--- config.mk ---
export PLATFORM = asap7
export DESIGN_NAME = add_mul_sequencer_flat
export DESIGN_NICKNAME = d
export VERILOG_FILES = /design/src/rtl/add_mul_sequencer_if.sv /design/src/rtl/add_mul_sequencer.sv /design/src/flat_wrapper.sv
export SDC_FILE = /design/constraint.sdc
export NUM_CORES = 1
export LEC_CHECK = 0
export ABC_AREA = 1
export BUFFER_PORTS_ARGS = -buffer_cell BUFx2_ASAP7_75t_R
export CELL_PAD_IN_SITES_DETAIL_PLACEMENT = 1
export CELL_PAD_IN_SITES_GLOBAL_PLACEMENT = 2
export CORE_UTILIZATION = 44
export CORNER = TC
export CTS_BUF_LIST = BUFx2_ASAP7_75t_R
export DETAILED_ROUTE_END_ITERATION = 7
export HOLD_SLACK_MARGIN = 8.0
export PLACE_DENSITY_LB_ADDON = 0.1
export SLEW_MARGIN = 20
export SYNTH_ARGS = -nofsm -noshare
export SYNTH_HDL_FRONTEND = slang
export SYNTH_SLANG_ARGS = --single-unit
--- constraint.sdc ---
# times in ps, capacitances in fF
create_clock -name clk -period 910 [get_ports clk]
set_input_delay 45.5 -clock clk [delete_from_list [all_inputs] [get_ports clk]]
set_output_delay 45.5 -clock clk [all_outputs]
set_load 2 [all_outputs]
--- src/rtl/add_mul_sequencer_if.sv ---
// Request/response bundle for add_mul_sequencer: operands and control in, status and result out.
// Signal names inside the bundle match the block's port names.
interface add_mul_sequencer_if;
    logic        start;
    logic        op;
    logic [15:0] a;
    logic [15:0] b;
    logic        cin;
    logic        abort;
    logic        busy;
    logic        done;
    logic [31:0] result;

    modport master (
        output start, op, a, b, cin, abort,
        input  busy, done, result
    );

    modport slave (
        input  start, op, a, b, cin, abort,
        output busy, done, result
    );
endinterface

--- src/rtl/add_mul_sequencer.sv ---
// Sequenced arithmetic unit: a single-cycle 16-bit add with carry-in, or a
// 16-step shift-add unsigned multiply; result is held until the next accepted start.
module add_mul_sequencer (
    input  logic               clk,
    input  logic               rst,
    add_mul_sequencer_if.slave bus
);
    typedef enum logic [1:0] {IDLE, RUN, DONE} state_t;

    state_t      state_q, state_d;
    logic        op_q, op_d;
    logic [15:0] a_q, a_d;
    logic [15:0] b_q, b_d;
    logic        cin_q, cin_d;
    logic [31:0] acc_q, acc_d;
    logic [3:0]  cnt_q, cnt_d;
    logic [31:0] result_q, result_d;

    logic [16:0] sum;
    logic [31:0] partial;
    logic [31:0] acc_next;

    assign sum      = {1'b0, a_q} + {1'b0, b_q} + {16'b0, cin_q};
    assign partial  = b_q[cnt_q] ? ({16'b0, a_q} << cnt_q) : 32'd0;
    assign acc_next = acc_q + partial;

    always_comb begin
        // NOTE: every variable gets a default first so no path leaves one unassigned (no latches).
        state_d  = state_q;
        op_d     = op_q;
        a_d      = a_q;
        b_d      = b_q;
        cin_d    = cin_q;
        acc_d    = acc_q;
        cnt_d    = cnt_q;
        result_d = result_q;

        case (state_q)
            IDLE: begin
                // Abort outranks start, so a coinciding request is dropped.
                if (bus.start && !bus.abort) begin
                    op_d    = bus.op;
                    a_d     = bus.a;
                    b_d     = bus.b;
                    cin_d   = bus.cin;
                    acc_d   = 32'd0;
                    cnt_d   = 4'd0;
                    state_d = RUN;
                end
            end
            RUN: begin
                if (bus.abort) begin
                    state_d = IDLE;
                end else if (!op_q) begin
                    result_d = {15'd0, sum};
                    state_d  = DONE;
                end else begin
                    acc_d = acc_next;
                    cnt_d = cnt_q + 4'd1;
                    // The last step writes its own sum straight to result; the accumulator is never exposed.
                    if (cnt_q == 4'd15) begin
                        result_d = acc_next;
                        state_d  = DONE;
                    end
                end
            end
            DONE: begin
                state_d = IDLE;
            end
            default: begin
                state_d = IDLE;
            end
        endcase
    end

    // NOTE: sequential state uses non-blocking assignments so all registers update together at the edge.
    always_ff @(posedge clk or posedge rst) begin
        if (rst) begin
            // NOTE: the captured operands are reset too; this is a handful of flops, not a memory array.
            state_q  <= IDLE;
            op_q     <= 1'b0;
            a_q      <= 16'd0;
            b_q      <= 16'd0;
            cin_q    <= 1'b0;
            acc_q    <= 32'd0;
            cnt_q    <= 4'd0;
            result_q <= 32'd0;
        end else begin
            state_q  <= state_d;
            op_q     <= op_d;
            a_q      <= a_d;
            b_q      <= b_d;
            cin_q    <= cin_d;
            acc_q    <= acc_d;
            cnt_q    <= cnt_d;
            result_q <= result_d;
        end
    end

    assign bus.busy   = (state_q != IDLE);
    assign bus.done   = (state_q == DONE);
    assign bus.result = result_q;
endmodule

--- src/flat_wrapper.sv ---
// flat-port wrapper written by rule: the top's interface ports become plain ports
module add_mul_sequencer_flat 
  (clk, rst, bus_start, bus_op, bus_a, bus_b, bus_cin, bus_abort, bus_busy, bus_done, bus_result);
  add_mul_sequencer_if bus_i ();
  input  logic clk;
  input  logic rst;
  input wire logic [$bits(bus_i.start)-1:0] bus_start;
  input wire logic [$bits(bus_i.op)-1:0] bus_op;
  input wire logic [$bits(bus_i.a)-1:0] bus_a;
  input wire logic [$bits(bus_i.b)-1:0] bus_b;
  input wire logic [$bits(bus_i.cin)-1:0] bus_cin;
  input wire logic [$bits(bus_i.abort)-1:0] bus_abort;
  output wire logic [$bits(bus_i.busy)-1:0] bus_busy;
  output wire logic [$bits(bus_i.done)-1:0] bus_done;
  output wire logic [$bits(bus_i.result)-1:0] bus_result;
  assign bus_i.start = bus_start;
  assign bus_i.op = bus_op;
  assign bus_i.a = bus_a;
  assign bus_i.b = bus_b;
  assign bus_i.cin = bus_cin;
  assign bus_i.abort = bus_abort;
  assign bus_busy = bus_i.busy;
  assign bus_done = bus_i.done;
  assign bus_result = bus_i.result;
  add_mul_sequencer u_core (.clk(clk), .rst(rst), .bus(bus_i));
endmodule
--- asap7_excerpts/config.mk ---
# Excerpt of asap7/config.mk
# The design's config.mk overrides what is set with ?=.
export DONT_USE_CELLS          = *x1p*_ASAP7* *xp*_ASAP7*
export DONT_USE_CELLS          += SDF* ICG*
export IO_PLACER_H             ?= M4
export IO_PLACER_V             ?= M5
export MIN_ROUTING_LAYER       ?= M2
export MIN_CLK_ROUTING_LAYER   ?= M4
export MAX_ROUTING_LAYER       ?= M7
--- asap7_excerpts/tech.lef ---
# Excerpt of asap7/lef/asap7_tech_1x_201209.lef
LAYER M1
  TYPE ROUTING ;
  DIRECTION VERTICAL ;
  PITCH 0.036 ;
  WIDTH 0.018 ;
END M1
LAYER M2
  TYPE ROUTING ;
  DIRECTION HORIZONTAL ;
  WIDTH 0.018 ;
  PITCH 0.045 0.036 ;
END M2
LAYER M3
  TYPE ROUTING ;
  DIRECTION VERTICAL ;
  PITCH 0.036 ;
  WIDTH 0.018 ;
END M3
LAYER M4
  TYPE ROUTING ;
  DIRECTION HORIZONTAL ;
  PITCH 0.048 ;
  WIDTH 0.024 ;
END M4
LAYER M5
  TYPE ROUTING ;
  DIRECTION VERTICAL ;
  PITCH 0.048 ;
  WIDTH 0.024 ;
END M5
LAYER M6
  TYPE ROUTING ;
  DIRECTION HORIZONTAL ;
  PITCH 0.064 ;
  WIDTH 0.032 ;
END M6
LAYER M7
  TYPE ROUTING ;
  DIRECTION VERTICAL ;
  PITCH 0.064 ;
  WIDTH 0.032 ;
  TYPE ROUTING ;
  DIRECTION VERTICAL ;
END M7
# Excerpt of asap7/lef/asap7sc7p5t_28_R_1x_220121a.lef
SITE asap7sc7p5t
  CLASS CORE ;
  SIZE 0.054 BY 0.270 ;
END asap7sc7p5t
--- asap7_excerpts/setRC.tcl ---
# Excerpt of asap7/setRC.tcl
# Resistance in kohm and capacitance in fF, per um of wire. Final timing uses extracted values instead.
set_layer_rc -layer M2 -resistance 4.62311E-02 -capacitance 1.84542E-01
set_layer_rc -layer M3 -resistance 3.63251E-02 -capacitance 1.53955E-01
set_layer_rc -layer M4 -resistance 2.03083E-02 -capacitance 1.89434E-01
set_layer_rc -layer M5 -resistance 1.93005E-02 -capacitance 1.71593E-01
set_layer_rc -layer M6 -resistance 1.18619E-02 -capacitance 1.76146E-01
set_layer_rc -layer M7 -resistance 1.25311E-02 -capacitance 1.47030E-01
set_wire_rc -signal -resistance 3.23151E-02 -capacitance 1.73323E-01
set_wire_rc -clock -resistance 5.13971E-02 -capacitance 1.44549E-01
--- asap7_excerpts/cells.lib ---
/* Parts of the Liberty data used for synthesis and timing (excerpt, values as in the source).
   Cells: for some kinds of gate, the type with the most instances after synthesis of run 1. It also
   covers part of the worst setup path after synthesis of run 1. Delay tables are given for some
   arcs of that path. All files have the units and conditions of the first. Other cells, attributes
   and tables are omitted. */
/* asap7/lib/NLDM/asap7sc7p5t_INVBUF_RVT_TT_nldm_220122.lib.gz */
library (asap7sc7p5t_INVBUF_RVT_TT_nldm_211120) {
  delay_model : table_lookup;
  capacitive_load_unit (1,ff);
  leakage_power_unit : "1pW";
  time_unit : "1ps";
  voltage_unit : "1V";
  input_threshold_pct_fall : 50;
  input_threshold_pct_rise : 50;
  nom_temperature : 25;
  nom_voltage : 0.7;
  output_threshold_pct_fall : 50;
  output_threshold_pct_rise : 50;
  slew_lower_threshold_pct_fall : 10;
  slew_lower_threshold_pct_rise : 10;
  slew_upper_threshold_pct_fall : 90;
  slew_upper_threshold_pct_rise : 90;
  operating_conditions (PVT_0P7V_25C) {
    process : 1;
    temperature : 25;
    voltage : 0.7;
  }
  lu_table_template (delay_template_7x7_x1) {
    variable_1 : input_net_transition;
    variable_2 : total_output_net_capacitance;
  }
  cell (INVx1_ASAP7_75t_R) {
    area : 0.04374;
    leakage_power () {
      value : 51.1588;
    }
    pin (Y) {
      direction : output;
      function : "!A";
    }
    pin (A) {
      direction : input;
      capacitance : 0.619928;
      rise_capacitance : 0.619928;
      fall_capacitance : 0.619647;
    }
  }
  cell (INVx4_ASAP7_75t_R) {
    area : 0.08748;
    pin (Y) {
      direction : output;
      function : "!A";
      timing () {
        related_pin : "A";
        timing_sense : negative_unate;
        timing_type : combinational;
        cell_fall (delay_template_7x7_x1) {
          index_1 ("5, 10, 20, 40, 80, 160, 320");
          index_2 ("2.88, 5.76, 11.52, 23.04, 46.08, 92.16, 184.32");
          values ( \
            "5.77387, 8.1719, 12.8876, 22.3056, 41.0858, 78.6737, 153.832", \
            "7.3937, 9.92727, 14.6436, 24.0479, 42.7903, 80.4096, 155.504", \
            "9.68742, 13.0611, 18.2537, 27.7135, 46.4989, 84.037, 159.265", \
            "12.6876, 17.405, 24.3913, 34.9901, 53.5655, 91.2315, 166.59", \
            "16.5167, 23.0462, 32.7445, 46.9008, 68.0923, 105.41, 180.271", \
            "21.3209, 30.2569, 43.6063, 62.9161, 92.1205, 134.655, 209.699", \
            "26.8802, 39.1896, 57.7266, 84.6504, 124.323, 182.389, 268.219" \
          );
        }
      }
    }
    pin (A) {
      direction : input;
      capacitance : 2.33645;
      rise_capacitance : 2.3361;
      fall_capacitance : 2.33645;
    }
  }
}
/* asap7/lib/NLDM/asap7sc7p5t_OA_RVT_TT_nldm_211120.lib.gz */
library (asap7sc7p5t_OA_RVT_TT_nldm_211120) {
  cell (OAI21x1_ASAP7_75t_R) {
    area : 0.11664;
    leakage_power () {
      value : 140.085;
    }
    pin (Y) {
      direction : output;
      function : "(!A1 * !A2) + (!B)";
    }
    pin (A1) {
      direction : input;
      capacitance : 1.1124;
      rise_capacitance : 1.1124;
      fall_capacitance : 1.09705;
    }
    pin (A2) {
      direction : input;
      capacitance : 0.952497;
      rise_capacitance : 0.952497;
      fall_capacitance : 0.952422;
    }
    pin (B) {
      direction : input;
      capacitance : 1.25069;
      rise_capacitance : 1.24855;
      fall_capacitance : 1.25069;
    }
  }
}
/* asap7/lib/NLDM/asap7sc7p5t_SIMPLE_RVT_TT_nldm_211120.lib.gz */
library (asap7sc7p5t_SIMPLE_RVT_TT_nldm_211120) {
  lu_table_template (delay_template_7x7_x1) {
    variable_1 : input_net_transition;
    variable_2 : total_output_net_capacitance;
  }
  cell (NAND2x1_ASAP7_75t_R) {
    area : 0.08748;
    leakage_power () {
      value : 91.2355;
    }
    pin (Y) {
      direction : output;
      function : "(!A) + (!B)";
      timing () {
        related_pin : "A";
        timing_sense : negative_unate;
        timing_type : combinational;
        cell_fall (delay_template_7x7_x1) {
          index_1 ("5, 10, 20, 40, 80, 160, 320");
          index_2 ("0.72, 1.44, 2.88, 5.76, 11.52, 23.04, 46.08");
          values ( \
            "7.47976, 9.5856, 13.7298, 21.9732, 38.4309, 71.3278, 137.124", \
            "8.81233, 10.9406, 15.108, 23.3538, 39.8414, 72.7334, 138.525", \
            "10.6367, 13.1409, 17.5877, 25.8649, 42.3261, 75.2554, 141.041", \
            "13.2224, 16.3091, 21.5071, 30.6774, 47.2905, 80.2345, 145.816", \
            "16.2852, 20.5129, 27.1652, 38.1793, 56.6533, 89.7456, 155.222", \
            "19.0939, 25.0875, 34.4201, 48.9438, 71.4605, 108.493, 174.931", \
            "19.7212, 28.5903, 42.0332, 62.3251, 92.2146, 137.981, 212.166" \
          );
        }
      }
    }
    pin (A) {
      direction : input;
      capacitance : 0.990183;
      rise_capacitance : 0.990183;
      fall_capacitance : 0.953971;
    }
    pin (B) {
      direction : input;
      capacitance : 0.990331;
      rise_capacitance : 0.988843;
      fall_capacitance : 0.990331;
    }
  }
}
==> After elaboration in Yosys (flattened, before gate mapping) <==
Index checks and enable logic that the tools add are counted.
{ "op_classes": {"add_sub_neg": 4, "n_eq_ne": 8, "div": 0, "reduce_logical": 9, "n_bitwise": 1, "n_shift": 1, "muxes": 18, "order_cmp": 1, "mul": 0} }
{ "ops": {"columns": ["op", "count"], "rows": [
  ["$mux 32", 6],
  ["$pmux 32 s2", 1],
  ["$add 32x32->32", 1],
  ["$shl 16x4->32", 1],
  ["$add 16x16->17", 1],
  ["$add 17x1->17", 1],
  ["$mux 4", 3],
  ["$mux 2", 4],
  ["$pmux 4 s2", 1],
  ["$lt 4x5->1 const B", 1],
  ["$add 4x1->4 const B", 1],
  ["$bmux 1 s4", 1],
  ["$eq 4x4->1 const B", 1],
  ["$ne 2x1->1 const B", 2],
  ["$ne 2x2->1 const B", 2],
  ["$ne 4x4->1 const B", 1],
  ["$pmux 2 s2", 1],
  ["$reduce_and 2->1", 2],
  ["$reduce_and 4->1", 1],
  ["$reduce_bool 2->1", 2],
  ["$reduce_and 3->1", 1],
  ["$eq 2x1->1 const B", 1],
  ["$eq 2x2->1 const B", 1],
  ["$logic_not 2->1", 1],
  ["other kinds (4)", 4]
]} }
{ "word_totals": {"elab_cells": 50, "latchBits": 0, "n_memories": 0, "reg_bits": 104, "mem_bits_ro": 0, "ram_bits": 0, "out_inout_bits": 34, "inputBits": 38} }

==> Longest topological paths before layout <==
Gate-level depths: netlist of run 1.
{ "logic_depth": {"ltp_word": 7, "ltp_mapped": 21, "depth_no_buf": 19} }

==> Worst setup path after synthesis of run 1 <==
No wires, ideal clock.
{ "synth_path": {"path_kind": "reg-to-reg", "start": "register u_core.cnt_q[0]", "end": "register u_core.result_q[26] (netlist: u_core.bus.result[26])", "required_ps": 881.7, "period_less_slack_ps": 518.2, "arrival_ps": 489.9, "path_stages_with_launch": 20, "slack_ps": 391.8, "setup_ps": 28.3, "path_buffers": 0, "cell_sequence": "DFFASRHQNx1 -> INVx4 -> NOR2x2 -> OAI21x1 -> INVx2 -> OAI21x1 -> NOR2x2 -> NOR2x2 -> OAI21x1 -> NAND2x2 -> NOR2x2 -> NAND2x2 -> INVx4 -> NAND2x2 -> NOR2x2 -> NAND2x2 -> INVx2 -> OAI21x1 -> NAND2x1 -> OAI21x1"} }
{ "synth_via": {"elab_chain_cells": 6, "elab_cells_between_ends": 10, "cone_classes": "add/sub (1); eq/ne (2); shift (1); mux (5); reduce/logical (1)"} }
{ "synth_lines": {"columns": ["item", "line", "text"], "rows": [
  ["start, declared", "add_mul_sequencer.sv:16", "logic [3:0] cnt_q, cnt_d;"],
  ["start signal, assigned", "add_mul_sequencer.sv:95", "cnt_q <= cnt_d;"],
  ["$bmux 1 s4", "add_mul_sequencer.sv:24", "assign partial = b_q[cnt_q] ? ({16'b0, a_q} << cnt_q) : 32'd0;"],
  ["$mux 1 (implied by the code)", "add_mul_sequencer.sv:24", null],
  ["$mux 32", "add_mul_sequencer.sv:24", null],
  ["$add 32x32->32", "add_mul_sequencer.sv:25", "assign acc_next = acc_q + partial;"],
  ["$mux 32", "add_mul_sequencer.sv:61", "if (cnt_q == 4'd15) begin"],
  ["$mux 32", "add_mul_sequencer.sv:54", "end else if (!op_q) begin"],
  ["end signal, assigned", "add_mul_sequencer.sv:96", "result_q <= result_d;"],
  ["end, declared", "add_mul_sequencer.sv:17", "logic [31:0] result_q, result_d;"]
]} }
Parallel ways exist; a longest one is shown, timed or not. The select of a mux whose other input is x is not followed.
A chain may end at the register's enable or synchronous reset.

==> Worst setup path in the final report of run 1 <==
{ "layout_path": {"start": "register u_core.cnt_q[1]", "end": "register u_core.acc_q[24]"} }
{ "layout_via": {"elab_chain_cells": 7, "elab_cells_between_ends": 8, "cone_classes": "add/sub (1); shift (1); mux (6)"} }
{ "layout_lines": {"columns": ["item", "line", "text"], "rows": [
  ["$bmux 1 s4", "add_mul_sequencer.sv:24", null],
  ["$mux 1 (implied by the code)", "add_mul_sequencer.sv:24", null],
  ["$mux 32 (*)", "add_mul_sequencer.sv:24", null],
  ["$add 32x32->32 (*)", "add_mul_sequencer.sv:25", null],
  ["$mux 32 (*)", "add_mul_sequencer.sv:54", null],
  ["$mux 32 (*)", "add_mul_sequencer.sv:52", "if (bus.abort) begin"],
  ["$pmux 32 s2 (*)", "add_mul_sequencer.sv:38", "case (state_q)"],
  ["end signal, assigned", "add_mul_sequencer.sv:85", "acc_q <= 32'd0;"],
  ["end signal, assigned", "add_mul_sequencer.sv:94", "acc_q <= acc_d;"],
  ["end, declared", "add_mul_sequencer.sv:15", "logic [31:0] acc_q, acc_d;"]
]} }
Mark *: on every way between the ends. The rest lies on a longest branch, timed or not. The select of a mux whose other input is x is not followed.

==> The excerpt's cells in the synthesized netlist of run 1 <==
{ "synth_cell_usage": {"columns": ["lib_cell", "count", "total_area_um2"], "rows": [
  ["NAND2x1", 226, 19.770],
  ["INVx1", 226, 9.885],
  ["OAI21x1", 217, 25.311],
  ["INVx4", 2, 0.175],
  ["types not in the excerpt (31)", 866, 121.437],
  ["total", 1537, 176.578]
]} }

==> Slew, load and delay along the worst setup path after synthesis of run 1 <==
No wires, ideal clock.
{ "synth_launch": {"path_kind": "reg-to-reg", "launch_clk_at_ps": 0.0} }
{ "synth_arcs": {"columns": ["lib_cell", "pins", "edge_in_out", "in_slew_ps", "fanout", "load_fF", "cell_delay_ps"], "rows": [
  ["DFFASRHQNx1", "CLK to QN", "rise to fall", 0.0, 4, 6.47, 81.6],
  ["INVx4", "A to Y", "fall to rise", 60.8, 7, 8.14, 27.8],
  ["NOR2x2", "B to Y", "rise to fall", 32.6, 1, 0.95, 12.8],
  ["OAI21x1", "A2 to Y", "fall to rise", 16.6, 2, 2.29, 19.6],
  ["INVx2", "A to Y", "rise to fall", 30.1, 1, 1.10, 10.2],
  ["OAI21x1", "A1 to Y", "fall to rise", 10.6, 8, 9.34, 45.7],
  ["NOR2x2", "B to Y", "rise to fall", 86.4, 7, 8.87, 43.8],
  ["NOR2x2", "B to Y", "fall to rise", 49.0, 10, 10.53, 40.3],
  ["OAI21x1", "A2 to Y", "rise to fall", 56.0, 3, 3.72, 27.2],
  ["NAND2x2", "A to Y", "fall to rise", 35.5, 3, 4.89, 28.4],
  ["NOR2x2", "A to Y", "rise to fall", 33.1, 3, 4.85, 23.9],
  ["NAND2x2", "B to Y", "fall to rise", 26.4, 4, 5.59, 24.8],
  ["INVx4", "A to Y", "rise to fall", 33.6, 2, 3.15, 12.1],
  ["NAND2x2", "B to Y", "fall to rise", 13.1, 2, 2.67, 14.0],
  ["NOR2x2", "B to Y", "rise to fall", 24.1, 1, 2.04, 13.9],
  ["NAND2x2", "B to Y", "fall to rise", 19.6, 2, 2.40, 15.6],
  ["INVx2", "A to Y", "rise to fall", 21.9, 1, 0.95, 8.7],
  ["OAI21x1", "A2 to Y", "fall to rise", 8.7, 1, 0.99, 12.4],
  ["NAND2x1", "A to Y", "rise to fall", 18.0, 2, 1.90, 14.1],
  ["OAI21x1", "A2 to Y", "fall to rise", 18.2, 1, 0.56, 13.0]
]} }
{ "synth_path_end": {"arrival_ps": 489.9, "required_ps": 881.7, "slack_ps": 391.8} }

==> results of run 1 <==
-- Yosys cell counts (all sizes together) --
cell / number / share of area, %
NAND3: 34 / 3.2
OR3: 10 / 0.50
XNOR2: 7 / 0.64
AND2: 31 / 1.5
DFFASRHQN: 104 / 22
AO32: 11 / 0.73
AO21: 80 / 4.0
AOI22: 1 / 0.083
AO22: 3 / 0.22
OA21: 18 / 1.0
AND3: 11 / 0.54
AO31: 1 / 0.13
FA: 3 / 0.35
NAND2: 234 / 12
OAI21: 217 / 14
INV: 233 / 5.9
NOR3: 8 / 0.73
AOI221: 1 / 0.12
BUF: 75 / 3.7
AOI21: 176 / 12
NOR2: 210 / 11
TIEHI: 1 / 0.025
OAI22: 9 / 0.74
OR2: 5 / 0.25
XOR2: 54 / 4.9
-- worst max-delay path, cell delays in order, from the launching register on --
cell and delay [ps]:
DFFASRHQNx1 128, INVx2 48, BUFx6f 44, OAI21x1 25, AOI21x1 19, OAI21x1 23, NAND2x2 95, NAND3x1 58
NAND2x1 46, NOR2x1 30, NAND2x1 33, NOR2x1 29, INVx1 18, AOI21x1 12, OAI21x1 15, NAND2x1 16
OAI21x1 14
-- routing by layer --
layer / routed length (um) / vias up / part of all wire (%)
M7: 0 / - / 0
M5: 70 / 0 / 1.4
M3: 2555 / 509 / 52
M6: 0 / 0 / 0
M1: - / 5270 / -
M4: 270 / 59 / 5.5
M2: 2024 / 7917 / 41
-- cells by family after synthesis --
family / synth area share, %
AND/OR/NAND/NOR: 29.24
AO/OA/AOI/OAI: 32.99
buffers and inverters: 9.537
flip-flops: 22.33
XOR/XNOR: 5.540
adder cells (fa/ha/maj): 0.3468
other: 0.02477
-- path summary, 6_finish.rpt --
path / to / slack, ps / depth (start not counted)
setup reg to reg: u_core.acc_q[24] / 179 / 16
hold / removal: u_core.b_q[9] / 21 / 5
setup / recovery: u_core.acc_q[24] / 179 / 16
max in group asynchronous: u_core.bus.result[14] / 768 / 6
min in group asynchronous: u_core.a_q[3] / 27 / 5
hold reg to reg: u_core.bus.result[8] / 57 / 1
-- stage by stage --
stage	setup WS, ps	power, uW
5_1_grt	150.6	703.8
3_3_place_gp	209.7	591.6
4_1_cts	195.3	675.7
6_report	179.4	674.1
2_1_floorplan	391.8	530.2
3_5_place_dp	203.0	594.1
-- flip-flops by register name, summed over array words and instances, names as in the netlist --
signal and count:
u_core.a_q 16, u_core.acc_q 32, u_core.b_q 16, u_core.bus.result 32, u_core.cin_q 1, u_core.cnt_q 4
u_core.op_q 1, u_core.state_q 2
-- report_power, final --
group | internal (uW) | switching, uW
clock | 14.9 | 53.0
combinational | 170 | 263
sequential | 133 | 40.2
total | 318 | 356
-- repair_timing --
item,4_1_cts,5_1_grt
gates resized for setup,0,0
setup buffers,0,0
endpoints found under the hold margin,72,0
hold buffers,106,0
-- final cells by class --
class,count,area (um2)
Timing Repair Buffer,190,14.22
Sequential cell,104,39.42
Clock buffer,10,0.7290
Tie cell,104,4.549
Tap cell,146,4.257
Multi-Input combinational cell,1124,120.3
Fill cell,2962,199.2
Clock inverter,6,0.7436
Inverter,233,10.38
==> flow_metrics.py, run 1 <==
metrics = {
    "clocking": {
        "cts.sinks": 104,
        "cts_root_buf": "BUFx2",
        "clock_latency_ps": 85,
        "htreeDepth": 3,
        "tritoncts": "done",
        "cts.reportedPaths.clkPinSlew_ps": 56,
        "clockBufferDepth": 2,
        "cts_made_buffers": 9,
    },
    "detailed_routing": {
        "wl_per_cell_um": 2.567,
        "first_iter_violations": 194,
        "first_pass_iters": 4,
        "drc": 0,
        "ant_nets": 0,
        "drt_wl_total_um": 4920,
        "via_per_inst": 7.175,
        "via_count": 13760,
    },
    "timing": {
        "slew_headroom_pct": 22.12,
        "grt_setup_unrepaired": "false",
        "fmax_ghz": 1.369,
        "hold_viol": 0,
        "finClkSkew_ps": 9.518,
        "hold_ws_ps": 21.43,
        "worst_pin_slew_ps": 249.2,
        "slew_violations": 0,
        "setup_violations": 0,
        "post-route-period-util_pct": 80.29,
        "period_minus_slack_ps": 730.6,
        "tns_ps": 0,
    },
    "min_path": {
        "hp-start": "bus_b[9]",
        "hold_path_class": "input pin to flip-flop",
    },
    "placed_design": {
        "io_buffers": 71,
        "dpl.hpwl_um": 3884,
        "dp_cells": 1795,
        "gp_congestion": 0.6159,
        "placed_area_um2": 185.4,
    },
    "setup_path": {
        "cp.required_ps": 972,
        "worstSetupStartpoint": "u_core.cnt_q[1]",
        "worstPathMaxFanout": 37,
        "end_kind": "flip-flop",
        "cp.arrival_ps": 793,
        "r2r-start": "u_core.cnt_q[1]",
        "crit_type": "flip-flop to flip-flop",
        "start_kind": "flip-flop",
    },
    "synth": {
        "synth_area_per_cell_um2": 0.1149,
        "synth_area_um2": 176.6,
        "synth_warnings": 1,
        "ys_seq_area_share_pct": 22.33,
        "synth-seq-cells": 104,
        "syn-instance-count": 1537,
        "synth_cell_types": 35,
    },
    "layout": {
        "fin_nets": 1807,
        "utilization_pct": 49.41,
        "drive_above_1_share_pct": 19.59,
        "final_cells": 1917,
        "syn2layout_area_growth_pct": 10.19,
        "final_area_um2": 194.6,
        "layout_commonest_cell": "NAND2x1",
        "antenna_cells": 0,
        "final_cell_mix": "NAND2x1, INVx1, OAI21x1",
    },
    "floorplan": {
        "rows": 73,
        "core_um2": 393.8,
        "dieArea_um2": 485.4,
        "num_io_pins": 72,
        "start_util_pct": 44.84,
        "dieWidth_um": 22.03,
        "die_height_um": 22.03,
    },
    "power": {
        "irDropWorstVdd_v": 0.001267,
        "power.density_nw_per_um2": 3465,
        "leakagePower_uw": 0.1452,
    },
    "global_routing": {
        "grt.overflow.total": 0,
        "grtUsageTotal_pct": 12.56,
        "use_m2_pct": 29.70,
        "use_m4_pct": 1.855,
        "grt_pass1_vias": 12800,
        "grt_pass1_wl_um": 7415,
        "grt_max_degree": 73,
        "m3_usage_pct": 26.85,
        "grt-busiest-layer": "M2",
    },
    "run": {
        "maxCapViolations": 0,
    },
    "status": {
        "status": "completed",
    },
}
No activity file was read; power rests on OpenSTA's default activity.
==> run 2, diff against run 1 <==
- ABC_AREA: 1 -> 0
- CORE_UTILIZATION: 44 -> 42
- clock period: 910 -> 765 ps (I/O delays scaled with it)
==> flow_metrics.py, run 2 <==
metrics = {
    "layout": {
        "utilization_pct": 47.04,
        "drive_above_1_share_pct": 41.85,
        "syn2layout_area_growth_pct": 10.30,
        "fin_nets": 1582,
        "antenna_cells": 0,
        "layout_commonest_cell": "BUFx2",
        "final_area_um2": 184.8,
        "final_cell_mix": "BUFx2, NAND2x1, DFFASRHQNx1, TIEHIx1, OA21x2",
    },
    "clocking": {
        "post-cts-setup-buffers": 0,
        "cts.sinks": 104,
        "cts_hold_buf": 103,
        "cts_root_buf": "BUFx2",
        "cts_made_buffers": 9,
        "tritoncts": "done",
        "htreeDepth": 3,
        "clock_latency_ps": 84,
        "cts_resized": 0,
        "clockBufferDepth": 2,
        "cts.reportedPaths.clkPinSlew_ps": 56,
    },
    "timing": {
        "setup_violations": 0,
        "post-route-period-util_pct": 86.46,
        "slew_headroom_pct": 24.64,
        "period_minus_slack_ps": 661.5,
        "slew_violations": 0,
        "grt_setup_unrepaired": "false",
        "worst_pin_slew_ps": 241.2,
        "hold_viol": 0,
        "finClkSkew_ps": 8.589,
        "fmax_ghz": 1.512,
        "tns_ps": 0,
    },
    "floorplan": {
        "core_um2": 392.7,
        "dieArea_um2": 482.7,
        "num_io_pins": 72,
        "rows": 73,
        "die_height_um": 21.97,
        "start_util_pct": 42.65,
        "dieWidth_um": 21.97,
    },
    "synth": {
        "yosys.area_share.xor_xnor_pct": 7.703,
        "synth_top_area_cell": "DFFASRHQNx1",
        "synth_comb_area_leader": "compound AO/OA/AOI/OAI gates",
        "syn-instance-count": 1321,
        "synth_compound_area_share_pct": 35.63,
        "synth_cell_types": 53,
        "ys_seq_area_share_pct": 23.54,
        "synth_fa_ha_area_share_pct": 2.402,
        "ys.flop_type": "DFFASRHQNx1",
        "synth_async_sr_flop_share_pct": 100.0,
        "netlist_top_cells_area": "DFFASRHQNx1, OA21x2, XNOR2x2, NAND2x1, AO21x1",
        "yosys-top-cells-count": "NAND2x1, DFFASRHQNx1, OA21x2",
        "synth_area_um2": 167.5,
        "synth_warnings": 1,
        "post-synth-top-count-cell": "NAND2x1",
        "synth-seq-cells": 104,
        "synth_area_per_cell_um2": 0.1268,
        "yosys.area_share.simple_pct": 23.17,
        "synth_top_area_share_pct": 23.54,
    },
    "detailed_routing": {
        "drt_wl_total_um": 5080,
        "highest_layer": "M5",
        "via_count": 14130,
        "wl_per_cell_um": 3.002,
        "first_iter_violations": 401,
        "ant_nets": 0,
        "dr_wl_m4_um": 434,
        "first_pass_iters": 4,
        "wl_m3_um": 2265,
        "drc": 0,
        "wl_m2_um": 2277,
        "via_per_inst": 8.350,
    },
    "power": {
        "irDropWorstVdd_v": 0.001808,
        "leakagePower_uw": 0.1460,
        "power.density_nw_per_um2": 6945,
    },
    "setup_path": {
        "start_kind": "flip-flop",
        "cp.arrival_ps": 723,
        "crit_type": "flip-flop to flip-flop",
        "cp.required_ps": 827,
        "worstPathMaxFanout": 31,
        "end_kind": "flip-flop",
    },
    "global_routing": {
        "grt_pass1_wl_um": 7384,
        "grt_max_degree": 55,
        "grt_pass1_vias": 12320,
        "grt.overflow.total": 0,
        "grtUsageTotal_pct": 12.43,
    },
    "placed_design": {
        "gp_congestion": 0.6225,
        "placed_area_um2": 174.5,
        "io_buffers": 71,
        "dpl.hpwl_um": 3833,
    },
    "run": {
        "maxCapViolations": 0,
    },
    "status": {
        "status": "completed",
    },
    "min_path": {
        "hold_path_class": "input pin to flip-flop",
    },
}
[run 2: cell count changes in the layout (fill, tap and decap cells not counted), sizes merged, moves of 41 or more]
cell / change
OA211: +52
OAI21: -187
NAND2: -126
OA21: +84
NOR2: -168
AND2: +41
AOI21: -145
XNOR2: +58
INV: -133
OR2: +44
[run 2: layout make-up]
cell class              instances  area, um2
tie cells                     104      4.549
fillers                      2702      208.0
repair buffers                203      15.13
well taps                     146      4.257
inverters                     100      4.476
flip-flops and latches        104      39.42
clock buffers                  10     0.7290
clock inverters                 6     0.7582
multi-input cells            1019      115.4
[run 2: layer usage]
| layer | track usage [%] | vias up |
|---|---|---|
| M7 | 0 | - |
| M6 | 0 | 0 |
| M5 | 2.527 | 0 |
| M4 | 2.963 | 67 |
| M3 | 22.74 | 800 |
| M2 | 32.61 | 8162 |
| M1 | - | 5099 |
[run 2: logic make-up after synthesis]
kind of cell               after synthesis
AOI/OAI and AO/OA                      490
and+or+nand+nor                        420
xor gates and xnor gates                80
buffers and inverters                  197
adders and majority gates               29
DFF                                    104
other                                    1
[run 2: worst max-delay path, cell delays in order, from the launching register on]
cell and delay (ps):
DFFASRHQNx1 107, INVx2 57, AND2x2 40, AOI221x1 54
AO22x2 80, OA211x2 70, AOI22x1 25, AOI211x1 39
OR5x1 53, AO221x1 33, AND3x1 22, XNOR2x1 26
OAI22x1 17
[run 2: worst paths after layout]
kind / slack [ps] / cells after the start / end / startpoint
worst max-delay path: 104 / 12 / u_core.bus.result[25] / u_core.cnt_q[2]
worst min-delay path: 16 / 4 / u_core.acc_q[14] / bus_abort
worst max register to register: 104 / 12 / u_core.bus.result[25] / u_core.cnt_q[2]
worst min register to register: 55 / 1 / u_core.bus.result[9] / u_core.bus.result[9]
max in group asynchronous: 622 / 6 / u_core.bus.result[22] / rst
min in group asynchronous: 21 / 5 / u_core.acc_q[0] / rst
[run 2: per-stage QoR]
stage / total power [uW] / hold WS [ps] / cells / setup WS (ps)
floorplan: 1071 / 48.92 / 1424 / 228.9
global placement: 1181 / 57.21 / 1555 / 133.5
detailed placement: 1186 / 57.44 / 1555 / 123.0
CTS: 1275 / 8.063 / 1674 / 116.2
global route: 1332 / 8.332 / 1692 / 88.43
finish: 1283 / 16.25 / 1692 / 103.5
[run 2: power breakdown]
group | switching, uW | internal [uW] | total, uW
registers | 73.5 | 194 | 267
clock network | 62.1 | 17.8 | 79.9
logic | 507 | 429 | 936
==> run 3, diff against run 2 <==
- clock period: 765 -> 650 ps (I/O delays scaled with it)
==> flow_metrics.py, run 3 (synthesized netlist as in run 2, its figures left out) <==
metrics = {
    "status": {
        "status": "completed",
    },
    "timing": {
        "setup_violations": 0,
        "hold_viol": 0,
        "period_minus_slack_ps": 607.3,
        "tns_ps": 0,
        "fmax_ghz": 1.647,
        "worst_pin_slew_ps": 231.8,
        "finClkSkew_ps": 12.00,
        "post-route-period-util_pct": 93.44,
        "slew_headroom_pct": 27.56,
        "slew_violations": 0,
        "grt_setup_unrepaired": "false",
    },
    "detailed_routing": {
        "drc": 0,
        "drt_wl_total_um": 5106,
        "via_per_inst": 8.251,
        "first_pass_iters": 4,
        "via_count": 14120,
        "first_iter_violations": 392,
        "ant_nets": 0,
        "wl_per_cell_um": 2.984,
    },
    "layout": {
        "syn2layout_area_growth_pct": 11.24,
        "utilization_pct": 47.44,
        "final_cell_mix": "BUFx2, NAND2x1, DFFASRHQNx1, TIEHIx1, OA21x2",
        "antenna_cells": 0,
        "drive_above_1_share_pct": 42.56,
        "fin_nets": 1601,
        "final_area_um2": 186.3,
        "layout_commonest_cell": "BUFx2",
    },
    "clocking": {
        "htreeDepth": 3,
        "clockBufferDepth": 2,
        "clock_latency_ps": 88,
        "cts.sinks": 104,
        "cts_root_buf": "BUFx2",
        "cts_made_buffers": 9,
        "post-cts-setup-buffers": 0,
        "cts.reportedPaths.clkPinSlew_ps": 58,
        "tritoncts": "done",
    },
    "global_routing": {
        "grt_pass1_vias": 12450,
        "grt_pass1_wl_um": 7521,
        "grtUsageTotal_pct": 12.69,
        "grt_max_degree": 53,
        "grt.overflow.total": 0,
    },
    "power": {
        "internal-power_uw": 762.7,
        "leakagePower_uw": 0.1485,
        "irDropWorstVdd_v": 0.001858,
        "switching_share_pct": 49.84,
        "power.density_nw_per_um2": 8162,
        "power_frac_clock_pct": 6.2,
        "seqPwrFrac_pct": 20.7,
        "p_comb_share_pct": 73.1,
        "power.switching_uw": 757.9,
    },
    "floorplan": {
        "num_io_pins": 72,
        "dieWidth_um": 21.97,
        "rows": 73,
        "start_util_pct": 42.65,
        "core_um2": 392.7,
        "die_height_um": 21.97,
        "dieArea_um2": 482.7,
    },
    "run": {
        "maxCapViolations": 0,
    },
    "setup_path": {
        "cpMostUsedCell": "OA211x2",
        "worstPathCellList": "BUFx6f > OA211x2 > OR3x1 > AO22x2 > OA211x2 > AOI22x1 > AOI211x1 > OR5x1 > AO221x1 > AND3x1 > XNOR2x1 > OAI22x1",
        "r2r-start": "u_core.cnt_q[1]",
        "critical_path.max_stage_delay_ps": 89,
        "cp.arrival_ps": 670,
        "reg2reg_depth": 12,
        "ff2ff_setup_slack_ps": 43,
        "crit_type": "flip-flop to flip-flop",
        "cp_slowest_cell": "DFFASRHQNx1",
        "path_delay_family": "compound AO/OA/AOI/OAI gates",
        "worst-path-buf-inv": 1,
        "start_kind": "flip-flop",
        "cp.required_ps": 712,
        "end_kind": "flip-flop",
        "worstPathMaxFanout": 29,
        "timing.rr.end": "u_core.bus.result[25]",
    },
    "placed_design": {
        "gp_congestion": 0.6168,
        "io_buffers": 71,
        "dpl.hpwl_um": 3889,
        "placed_area_um2": 175.7,
    },
    "min_path": {
        "hold_path_class": "input pin to asynchronous set/reset pin",
    },
}
==> run 3: timing repair <==
item / in CTS / in global routing
endpoints found under the hold margin: 89 / 3
hold buffers: 123 / 3
gates resized for setup: 0 / 0
==> run 3: how the worst max path moves through the flow <==
stage	from	endpoint	slack, ps	cells past startpoint
after floorplan	u_core.cnt_q[0]	u_core.bus.result[30]	114	17
after detailed placement	u_core.cnt_q[1]	u_core.bus.result[25]	67	12
after CTS	u_core.cnt_q[1]	u_core.bus.result[25]	52	12
final	u_core.cnt_q[1]	u_core.bus.result[25]	43	12
after global routing	u_core.cnt_q[1]	u_core.bus.result[25]	29	12
after global placement	u_core.cnt_q[1]	u_core.bus.result[25]	70	12
==> run 3: worst register-to-register path, delay by kind of cell (launching register included) <==
family,cells,stage delay [ps]
flops,1,89
buf+inv,1,40
simple gates,3,129
compound gates,7,301
xor+xnor,1,26
==> run 3: layout make-up <==
type                            instances  area [um2]
Fill cell                            2749       206.4
Multi-Input combinational cell       1019       115.4
Sequential cell                       104       39.42
Timing Repair Buffer                  222       16.72
Tie cell                              104       4.549
Inverter                              100       4.476
Tap cell                              146       4.257
Clock inverter                          7      0.8165
Clock buffer                            9      0.6561
==> run 3: routing by layer <==
layer	part of all wire, %	vias to the layer above	wire [um]	track usage (%)
M1	-	5140	-	-
M2	44	8158	2256	33.15
M3	46	763	2364	23.97
M4	8.3	57	424	2.770
M5	1.2	0	61	2.025
M6	0	0	0	0
M7	0	-	0	0
==> run 3: power groups by stage <==
| stage | Combinational, uW | Sequential, uW | Clock [uW] |
|---|---|---|---|
| 2_1_floorplan | 991 | 269 | 0 |
| 3_3_place_gp | 1080 | 321 | 0 |
| 3_5_place_dp | 1090 | 320 | 0 |
| 4_1_cts | 1100 | 315 | 96.4 |
| 5_1_grt | 1160 | 321 | 102 |
| 6_report | 1110 | 315 | 94.2 |
==> run 3: through the flow <==
step,hold WS (ps),std cells,worst slack [ps],power (uW)
4_1_cts,9.215,1708,51.98,1514
6_report,13.64,1711,42.66,1521
3_3_place_gp,57.15,1569,69.66,1398
5_1_grt,9.004,1711,29.35,1577
3_5_place_dp,57.74,1569,67.16,1405
2_1_floorplan,43.17,1424,113.9,1261
